File: src/rtl/pwm_tone_pkg.sv
// Shared defaults, slot state encoding and width helpers for the PWM tone mixer.
package pwm_tone_pkg;

    localparam int DEF_NUM_CH = 4;
    localparam int DEF_DIV_W  = 12;
    localparam int DEF_VOL_W  = 3;
    localparam int DEF_PWM_W  = 8;

    typedef enum logic {
        SLOT_EMPTY,
        SLOT_FULL
    } slot_state_t;

    // Wide enough for NUM_CH full-volume channels summed without overflow.
    function automatic int mix_width(input int num_ch, input int vol_w);
        return vol_w + $clog2(num_ch) + 1;
    endfunction

    function automatic int ch_width(input int num_ch);
        return (num_ch > 1) ? $clog2(num_ch) : 1;
    endfunction

endpackage

File: src/rtl/pwm_tone_mixer_if.sv
// Configuration write channel of the tone mixer: valid/ready plus channel, divider and volume.
interface pwm_tone_mixer_if
    import pwm_tone_pkg::*;
#(
    parameter int NUM_CH = DEF_NUM_CH,
    parameter int DIV_W  = DEF_DIV_W,
    parameter int VOL_W  = DEF_VOL_W
) ();

    localparam int CH_W = ch_width(NUM_CH);

    logic             cfg_valid;
    logic             cfg_ready;
    logic [CH_W-1:0]  cfg_ch;
    logic [DIV_W-1:0] cfg_div;
    logic [VOL_W-1:0] cfg_vol;

    modport master (
        output cfg_valid,
        output cfg_ch,
        output cfg_div,
        output cfg_vol,
        input  cfg_ready
    );

    modport slave (
        input  cfg_valid,
        input  cfg_ch,
        input  cfg_div,
        input  cfg_vol,
        output cfg_ready
    );

endinterface

File: src/rtl/tone_channel.sv
// One square-wave tone voice: divider/volume registers, phase counter and square bit.
module tone_channel
    import pwm_tone_pkg::*;
#(
    parameter int DIV_W = DEF_DIV_W,
    parameter int VOL_W = DEF_VOL_W
) (
    input  logic             clk,
    input  logic             rst,
    input  logic             tick,
    input  logic             apply,
    input  logic             enable,
    input  logic [DIV_W-1:0] new_div,
    input  logic [VOL_W-1:0] new_vol,
    output logic [VOL_W-1:0] contrib
);

    logic [DIV_W-1:0] div;
    logic [DIV_W-1:0] div_next;
    logic [DIV_W-1:0] cnt;
    logic [DIV_W-1:0] cnt_next;
    logic [VOL_W-1:0] vol;
    logic [VOL_W-1:0] vol_next;
    logic             sq;
    logic             sq_next;

    // A config apply restarts the phase but keeps the square bit, so the tone does not click.
    always_comb begin
        div_next = div;
        vol_next = vol;
        cnt_next = cnt;
        sq_next  = sq;
        if (apply) begin
            div_next = new_div;
            vol_next = new_vol;
            cnt_next = '0;
        end else if (tick) begin
            if (div == '0) begin
                cnt_next = '0;
                sq_next  = 1'b0;
            end else if (cnt == div - DIV_W'(1)) begin
                cnt_next = '0;
                sq_next  = ~sq;
            end else begin
                cnt_next = cnt + DIV_W'(1);
            end
        end
        contrib = (sq_next && enable) ? vol_next : '0;
    end

    always_ff @(posedge clk) begin
        if (rst) begin
            div <= '0;
            vol <= '0;
            cnt <= '0;
            sq  <= 1'b0;
        end else begin
            div <= div_next;
            vol <= vol_next;
            cnt <= cnt_next;
            sq  <= sq_next;
        end
    end

endmodule

File: src/rtl/pwm_tone_mixer.sv
// Multi-channel square-tone mixer: single-slot config buffer, saturating mix and PWM output stage.
module pwm_tone_mixer
    import pwm_tone_pkg::*;
#(
    parameter int NUM_CH = DEF_NUM_CH,
    parameter int DIV_W  = DEF_DIV_W,
    parameter int VOL_W  = DEF_VOL_W,
    parameter int PWM_W  = DEF_PWM_W
) (
    input  logic              clk,
    input  logic              rst,
    input  logic              tick,
    input  logic [NUM_CH-1:0] ch_enable,
    pwm_tone_mixer_if.slave   cfg,
    output logic [PWM_W-1:0]  sample_out,
    output logic              sample_valid,
    output logic              pwm_out
);

    localparam int CH_W  = ch_width(NUM_CH);
    localparam int MIX_W = mix_width(NUM_CH, VOL_W);
    localparam int CMP_W = (MIX_W > PWM_W) ? MIX_W : PWM_W;
    localparam logic [CMP_W-1:0] SAT_MAX = (CMP_W'(1) << PWM_W) - CMP_W'(1);

    slot_state_t      slot_state;
    slot_state_t      slot_next;
    logic             slot_free;
    logic             accept;
    logic             apply;
    logic [CH_W-1:0]  pend_ch;
    logic [DIV_W-1:0] pend_div;
    logic [VOL_W-1:0] pend_vol;

    logic [NUM_CH-1:0][VOL_W-1:0] contrib;
    logic [MIX_W-1:0] mix;
    logic [PWM_W-1:0] mix_sat;
    logic [PWM_W-1:0] pwm_cnt;
    logic [PWM_W-1:0] duty;

    always_ff @(posedge clk) begin
        if (rst) begin
            slot_state <= SLOT_EMPTY;
            pend_ch    <= '0;
            pend_div   <= '0;
            pend_vol   <= '0;
        end else begin
            slot_state <= slot_next;
            if (accept) begin
                pend_ch  <= cfg.cfg_ch;
                pend_div <= cfg.cfg_div;
                pend_vol <= cfg.cfg_vol;
            end
        end
    end

    // Only a registered-full slot is applied, so a write landing on a tick waits for the next one.
    always_comb begin
        slot_next = slot_state;
        slot_free = 1'b0;
        apply     = 1'b0;
        case (slot_state)
            SLOT_EMPTY: begin
                slot_free = 1'b1;
                if (cfg.cfg_valid) slot_next = SLOT_FULL;
            end
            SLOT_FULL: begin
                if (tick) begin
                    apply     = 1'b1;
                    slot_next = SLOT_EMPTY;
                end
            end
            default: slot_next = SLOT_EMPTY;
        endcase
    end

    assign accept        = cfg.cfg_valid && slot_free;
    assign cfg.cfg_ready = slot_free;

    // Out-of-range channel numbers match no instance and are therefore dropped.
    for (genvar i = 0; i < NUM_CH; i++) begin : g_ch
        logic ch_apply;
        assign ch_apply = apply && (pend_ch == CH_W'(i));

        tone_channel #(
            .DIV_W (DIV_W),
            .VOL_W (VOL_W)
        ) u_ch (
            .clk     (clk),
            .rst     (rst),
            .tick    (tick),
            .apply   (ch_apply),
            .enable  (ch_enable[i]),
            .new_div (pend_div),
            .new_vol (pend_vol),
            .contrib (contrib[i])
        );
    end

    always_comb begin
        mix     = '0;
        mix_sat = '0;
        for (int i = 0; i < NUM_CH; i++) begin
            mix = mix + MIX_W'(contrib[i]);
        end
        if (CMP_W'(mix) > SAT_MAX) mix_sat = '1;
        else                       mix_sat = PWM_W'(mix);
    end

    always_ff @(posedge clk) begin
        if (rst) begin
            sample_out   <= '0;
            sample_valid <= 1'b0;
        end else begin
            sample_valid <= tick;
            if (tick) sample_out <= mix_sat;
        end
    end

    // Duty is only reloaded at the period boundary so a period never mixes two duty values.
    always_ff @(posedge clk) begin
        if (rst) begin
            pwm_cnt <= '0;
            duty    <= '0;
            pwm_out <= 1'b0;
        end else begin
            pwm_cnt <= pwm_cnt + PWM_W'(1);
            if (pwm_cnt == '1) duty <= sample_out;
            pwm_out <= (pwm_cnt < duty);
        end
    end

endmodule

File: src/flat_wrapper.sv
// flat-port wrapper written by rule: the top's interface ports become plain ports
module pwm_tone_mixer_flat import pwm_tone_pkg::*;
#(
    parameter int NUM_CH = DEF_NUM_CH,
    parameter int DIV_W  = DEF_DIV_W,
    parameter int VOL_W  = DEF_VOL_W,
    parameter int PWM_W  = DEF_PWM_W
)
  (clk, rst, tick, ch_enable, sample_out, sample_valid, pwm_out, cfg_cfg_valid, cfg_cfg_ch, cfg_cfg_div, cfg_cfg_vol, cfg_cfg_ready);
  pwm_tone_mixer_if #(.NUM_CH(NUM_CH), .DIV_W(DIV_W), .VOL_W(VOL_W)) cfg_i ();
  input  logic clk;
  input  logic rst;
  input  logic tick;
  input  logic [NUM_CH-1:0] ch_enable;
  output logic [PWM_W-1:0] sample_out;
  output logic sample_valid;
  output logic pwm_out;
  input wire logic [$bits(cfg_i.cfg_valid)-1:0] cfg_cfg_valid;
  input wire logic [$bits(cfg_i.cfg_ch)-1:0] cfg_cfg_ch;
  input wire logic [$bits(cfg_i.cfg_div)-1:0] cfg_cfg_div;
  input wire logic [$bits(cfg_i.cfg_vol)-1:0] cfg_cfg_vol;
  output wire logic [$bits(cfg_i.cfg_ready)-1:0] cfg_cfg_ready;
  assign cfg_i.cfg_valid = cfg_cfg_valid;
  assign cfg_i.cfg_ch = cfg_cfg_ch;
  assign cfg_i.cfg_div = cfg_cfg_div;
  assign cfg_i.cfg_vol = cfg_cfg_vol;
  assign cfg_cfg_ready = cfg_i.cfg_ready;
  pwm_tone_mixer #(.NUM_CH(NUM_CH), .DIV_W(DIV_W), .VOL_W(VOL_W), .PWM_W(PWM_W)) u_core (.clk(clk), .rst(rst), .tick(tick), .ch_enable(ch_enable), .cfg(cfg_i), .sample_out(sample_out), .sample_valid(sample_valid), .pwm_out(pwm_out));
endmodule
File: config.mk
export PLATFORM = asap7
export DESIGN_NAME = pwm_tone_mixer_flat
export DESIGN_NICKNAME = d
export VERILOG_FILES = /design/src/rtl/pwm_tone_pkg.sv /design/src/rtl/pwm_tone_mixer_if.sv /design/src/rtl/tone_channel.sv /design/src/rtl/pwm_tone_mixer.sv /design/src/flat_wrapper.sv
export SDC_FILE = /design/constraint.sdc
export NUM_CORES = 1
export LEC_CHECK = 0
export BUFFER_PORTS_ARGS = -buffer_cell BUFx2_ASAP7_75t_R
export CORE_MARGIN = 1
export CORE_UTILIZATION = 56
export CORNER = TC
export CTS_CLUSTER_DIAMETER = 50
export DETAILED_ROUTE_END_ITERATION = 8
export PLACE_DENSITY_LB_ADDON = 0.3
export SYNTH_ARGS = -nofsm -noshare
export SYNTH_HDL_FRONTEND = slang
export SYNTH_SLANG_ARGS = --single-unit
File: constraint.sdc
# times in ps, capacitances in fF
create_clock -name clk -period 560 [get_ports clk]
set_input_delay 28 -clock clk [delete_from_list [all_inputs] [get_ports clk]]
set_output_delay 28 -clock clk [all_outputs]
set_load 1 [all_outputs]
Word-level counts from Yosys, hierarchy flattened
Index checks and enable logic that the tools add are counted.
{"block": "word_totals", "reg_bits": 152, "input_bits": 25, "output_inout_bits": 11, "wordCells": 107}
{"block": "classes", "addsub": 12, "n_lt_le_gt_ge": 1, "eq_ne": 8, "muxes": 38, "bitwise_logic": 5, "reduce_logical": 18}
{"cell": "$mux 12", "count": 8}
{"cell": "$add 12x1->12 const B", "count": 4}
{"cell": "$eq 12x12->1", "count": 4}
{"cell": "$logic_not 12->1", "count": 4}
{"cell": "$sub 12x1->12 const B", "count": 4}
{"cell": "$mux 3", "count": 8}
{"cell": "$mux 1", "count": 21}
{"cell": "$add 6x3->6", "count": 2}
{"cell": "$logic_and 1x1->1", "count": 9}
{"cell": "$add 8x1->8 const B", "count": 1}
{"cell": "$eq 8x8->1 const B", "count": 1}
{"cell": "$lt 8x6->1", "count": 1}
{"cell": "$reduce_or 2->1", "count": 4}
{"cell": "$not 1->1", "count": 5}
{"cell": "$add 3x3->4", "count": 1}
{"cell": "$eq 2x2->1 const B", "count": 2}
{"cell": "$eq 2x1->1 const B", "count": 1}
{"cell": "$logic_not 2->1", "count": 1}
{"cell": "$pmux 1 s2", "count": 1}

Logic depth before layout (Yosys ltp)
{"block": "logic_depth", "depth_word": 11, "mapped_depth": 21, "depth_no_buf": 19}

Hierarchy
A second synthesis with hierarchy kept.
{"block": "hier_totals", "cells_unflattened": 1192, "hier_area_um2": 148.701}
{"mod": "tone_channel", "n_inst": 4, "cells_per_inst": 249, "area_per_inst_um2": 30.793}
{"mod": "pwm_tone_mixer", "n_inst": 1, "cells_per_inst": 196, "area_per_inst_um2": 25.530}

Worst setup path before layout
No wires, ideal clock.
{"block": "synth_path", "kind": "reg-to-reg", "from": "reg u_core.g_ch[0].u_ch.div[1]", "to": "reg u_core.sample_out[3]", "setup_time_ps": 20.2, "t_arrival_ps": 631.0, "required_time_ps": 539.8, "path_slack_ps": -91.2, "path_stages_with_launch": 18, "n_path_buf": 0, "period_less_slack_ps": 651.2, "path_cell_list": "DFFHQNx1 -> AND3x1 -> AND2x2 -> XNOR2x2 -> OR5x1 -> OR4x1 -> AND4x1 -> OR3x1 -> NOR3x1 -> FAx1 -> INVx1 -> FAx1 -> NOR2x1 -> FAx1 -> INVx1 -> FAx1 -> NAND2x1 -> OA211x2"}
{"block": "synth_between", "elab_chain_cells": 11, "elab_cells_between_ends": 12, "classes_between": "add/sub: 4; eq/ne: 1; mux: 5; reduce/logical: 2"}
{"item": "start: declaration", "line_no": "tone_channel.sv:18", "source": "logic [DIV_W-1:0] div;"}
{"item": "start signal: assignment", "line_no": "tone_channel.sv:58", "source": "div <= div_next;"}
{"item": "$sub 12x1->12", "line_no": "tone_channel.sv:41", "source": "end else if (cnt == div - DIV_W'(1)) begin"}
{"item": "$eq 12x12->1", "line_no": "tone_channel.sv:41"}
{"item": "$mux 1", "line_no": "tone_channel.sv:41"}
{"item": "$mux 1 *", "line_no": "tone_channel.sv:38", "source": "if (div == '0) begin"}
{"item": "$mux 1 *", "line_no": "tone_channel.sv:37", "source": "end else if (tick) begin"}
{"item": "$mux 1 *", "line_no": "tone_channel.sv:33", "source": "if (apply) begin"}
{"item": "$logic_and 1x1->1 *", "line_no": "tone_channel.sv:48", "source": "contrib = (sq_next && enable) ? vol_next : '0;"}
{"item": "$mux 3 *", "line_no": "tone_channel.sv:48"}
{"item": "$add 3x3->4 *", "line_no": "pwm_tone_mixer.sv:103", "source": "mix = mix + MIX_W'(contrib[i]);"}
{"item": "$add 6x3->6 * (2 in series)", "line_no": "pwm_tone_mixer.sv:103"}
{"item": "end signal: assignment", "line_no": "pwm_tone_mixer.sv:115", "source": "if (tick) sample_out <= mix_sat;"}
{"item": "end: declaration", "line_no": "pwm_tone_mixer.sv:15", "source": "output logic [PWM_W-1:0] sample_out,"}
Mark *: on every way between the ends. The rest lies on a longest branch, timed or not.
A chain may end at the register's enable or synchronous reset.

Final worst setup path
{"block": "layout_path", "from": "reg u_core.g_ch[1].u_ch.div[1]", "to": "reg u_core.sample_out[3]"}
{"block": "layout_between", "elab_chain_cells": 11, "elab_cells_between_ends": 12, "classes_between": "add/sub: 4; eq/ne: 1; mux: 5; reduce/logical: 2"}
{"item": "start: declaration", "line_no": "tone_channel.sv:18"}
{"item": "start signal: assignment", "line_no": "tone_channel.sv:58"}
{"item": "$sub 12x1->12", "line_no": "tone_channel.sv:41"}
{"item": "$eq 12x12->1", "line_no": "tone_channel.sv:41"}
{"item": "$mux 1", "line_no": "tone_channel.sv:41"}
{"item": "$mux 1 *", "line_no": "tone_channel.sv:38"}
{"item": "$mux 1 *", "line_no": "tone_channel.sv:37"}
{"item": "$mux 1 *", "line_no": "tone_channel.sv:33"}
{"item": "$logic_and 1x1->1 *", "line_no": "tone_channel.sv:48"}
{"item": "$mux 3 *", "line_no": "tone_channel.sv:48"}
{"item": "$add 3x3->4 *", "line_no": "pwm_tone_mixer.sv:103"}
{"item": "$add 6x3->6 * (2 in series)", "line_no": "pwm_tone_mixer.sv:103"}
Marked as above.

==> results by group <==
STA
  – Final Hold Fails: 0
  – Measured slew at the worst slew-check pin: 174.4 ps
  – F_max: 1528 MHz
  – Tcrit/Tclk final: 116.8%
  – Final max-slew violation count: 0
  – Final setup fails: 4
  – Clock skew after layout: 6.496 ps
  – Min cycle time layout: around 650 ps
  – Slew headroom: 45.51%
  – Setup TNS: -283.1 ps
  – Unrepaired setup endpoints after global routing: true
  – Post-route setup slack: -94.26 ps

Power and ir drop
  – Leakage: 0.1606 uW
  – Max IR drop VDD: 0.002666 V
  – Design Power: 828.4 uW
  – Power per cell area: 5593 mW/mm2

Placement
  – HPWL Detailed: 1.648 mm
  – PortBufs: 32
  – GP Congestion: between 0.5 and 0.6
  – Cell count after placement: around 1200

Finish
  – Nets@finish: 1180
  – # diodes: 0
  – Fill count: 1031
  – Ratio of cells with drive above 1 in the final layout: 45.22%
  – Finished Layout Cells: around 1300
  – Area grow syn2layout: 19.07%

Clock network
  – CTS clk-pin slew, worst paths: 18 ps
  – CTS sink count: 150
  – Worst skew pair latency: 85 ps
  – Max Buffers Root-to-Sink: 2
  – # H-tree levels: 4
  – Number of CTS-inserted buffers: 17
  – Clk root buf: BUFx4
  – TritonCTS clock tree: built

Routing
  – Final ANT Viol Nets: 0
  – Via-to-Cell Ratio: 7.190
  – Detailed Route Iter0 Violations: 285
  – DRC: 0
  – Wire per inst: between 1.5 and 2 um
  – First-pass iteration count of the detailed router: 4
  – Final wirelength: 2.364 mm
  – Vias: a little over 9000

Run status
  – Status: finished with violations
  – Failing checks: setup timing

Floorplanning
  – Die H: 16.90 um
  – Die Wd: around 17 um
  – I/O pin count: 36
  – Num rows: 54
  – Core ar.: ~220 um2
  – Die area: 285.7 um2
  – Initial Util: between 50 and 60%

Flow run
  – Max-cap viol count: 0

Logic synthesis
  – Seq/Total Area, Yosys: 35.17%
  – Post-synth cell types: slightly above 40
  – Synthesized area per cell: around 0.13 um2
  – Syn Std Cell Area: 124.4 um2
  – Synth Flop Type: DFFHQNx1
  – Cell count after synthesis: 969
  – Register bit total from synthesis: 150
  – Ys Warns: 1
  – Post-synth ARST share: 0%

Setup path
  – Worst Setup Start Kind: register
  – Critical Path RT: around 630 ps
  – Critical Path Fanout Max: 4
  – Crit Path Category: reg2reg
  – CP arrival: 723 ps
  – Crit. End Element: register

Global routing
  – Gr ovfl total: 0
  – Global-route wire length before repair: 3.891 mm
  – Largest net degree at the start of global routing: 53
  – GRT Util Overall: 10.36%
  – Vias in the first global route: 8391

Worst hold path
  – Hold Crit Class: in2reg
==> where the power goes <==
part	internal, uW	switching (uW)	leakage (uW)
sequential	330	7.90	0.0331
clock	235	137	0.0101
combinational	61.3	57.5	0.117
==> final timing paths <==
| check | start | end | slack [ps] | cells after the start |
|---|---|---|---|---|
| setup / recovery | u_core.g_ch[1].u_ch.div[1]$_SDFFE_PP0P_ | u_core.sample_out[3]$_SDFFE_PP0P_ | -94 | 20 |
| hold reg to reg | u_core.g_ch[3].u_ch.sq$_SDFF_PP0_ | u_core.g_ch[3].u_ch.sq$_SDFF_PP0_ | 63 | 1 |
| setup reg to reg | u_core.g_ch[1].u_ch.div[1]$_SDFFE_PP0P_ | u_core.sample_out[3]$_SDFFE_PP0P_ | -94 | 20 |
| hold / removal | cfg_cfg_valid | u_core.pend_div[3]$_SDFFE_PP0P_ | 6 | 3 |
==> layout by cell type (no fill, tap or decap), drive strengths merged <==
cell type / n
BUF: 241
DFFHQN: 150
NAND2: 99
INV: 95
OA211: 87
AND3: 67
AND2: 58
NOR2: 55
XNOR2: 45
AO21: 34
OR3: 34
OA21: 33
XOR2: 25
AND4: 22
OAI21: 14
OR4: 14
AOI21: 14
OR2: 13
AO32: 10
AND5: 8
OR5: 7
FA: 7
NOR3: 4
MAJ: 4
NAND3: 3
AO221: 3
TIELO: 3
OAI22: 2
AO31: 2
AOI211: 2
AOI221: 2
AO22: 1
AO211: 1
AOI22: 1
OA31: 1
==> Yosys cell counts, drive strengths merged, types with 33 or more instances <==
library cell / count / area share (%)
DFFHQN: 150 / 35
NAND2: 99 / 7.0
INV: 88 / 3.1
OA211: 87 / 8.2
AND3: 67 / 4.7
AND2: 58 / 4.1
BUF: 58 / 3.6
NOR2: 55 / 3.9
XNOR2: 45 / 5.8
AO21: 34 / 2.4
OR3: 34 / 2.4
OA21: 33 / 2.7
==> worst max-delay path, cell delays in order, from the launching register on <==
cell	delay, ps
DFFHQNx1	63
BUFx3	30
AND2x2	22
AND3x1	17
AO221x1	29
OR5x1	51
OR3x1	34
OR5x1	49
AO31x2	28
NOR2x1	18
FAx1	21
INVx1	17
FAx1	42
INVx1	19
FAx1	45
INVx1	19
FAx1	20
INVx1	19
FAx1	49
NAND2x1	16
OA211x2	28
==> metrics by stage <==
step	area (um2)	utilization [%]	setup WS [ps]	hold slack, ps
3_3_place_gp	138.1	63.78	-91.76	61.55
5_1_grt	148.1	68.40	-126.5	2.394
6_report	148.1	68.40	-94.26	5.781
3_5_place_dp	138.1	63.78	-101.3	61.63
4_1_cts	148.0	68.36	-100.6	3.164
2_1_floorplan	124.5	-	-85.58	47.40
==> routing by layer <==
| metal | track usage [%] | vias up | wire length, um |
|---|---|---|---|
| M1 | - | 3671 | - |
| M2 | 24.69 | 4990 | 940 |
| M3 | 21.43 | 421 | 1198 |
| M4 | 2.373 | 42 | 192 |
| M5 | 1.686 | 0 | 32 |
| M6 | 0 | 0 | 0 |
| M7 | 0 | - | 0 |
==> final cells by class <==
type                            instances  area (um2)  area share (%)
Inverter                               88       3.864           2.609
Clock inverter                          7      0.7144          0.4824
Tap cell                              108       3.149           2.126
Multi-Input combinational cell        672       72.43           48.91
Timing Repair Buffer                  216       18.08           12.21
Clock buffer                           25       5.992           4.046
Sequential cell                       150       43.74           29.53
Tie cell                                3      0.1312         0.08860
==> sequential cells by signal, indices dropped and copies added, names as in the netlist <==
register,count
u_core.pend_vol,3
u_core.sample_out,5
u_core.sample_valid,1
u_core.pwm_cnt,8
u_core.g_ch.u_ch.div,48
u_core.g_ch.u_ch.vol,12
u_core.pend_div,12
u_core.slot_state,1
u_core.g_ch.u_ch.cnt,48
u_core.pend_ch,2
u_core.duty,5
u_core.g_ch.u_ch.sq,4
u_core.pwm_out,1
==> logic make-up after synthesis <==
kind of cell / after synthesis / share of synthesized area [%]
buf+inv: 146 / 6.693
simple gates: 384 / 28.51
other cells: 1 / 0.03517
compound gates: 207 / 18.98
flops: 150 / 35.17
fa+ha+maj: 11 / 1.571
xor+xnor: 70 / 9.049
==> what timing repair did <==
item	4_1_cts	5_1_grt
setup endpoints to repair	4	4
cloned	0	0
setup buffers	5	1
endpoints found under the hold margin	30	0
resized for setup	2	1
pin swaps	7	4
hold buffers	36	0
No activity file was read; power rests on OpenSTA's default activity.
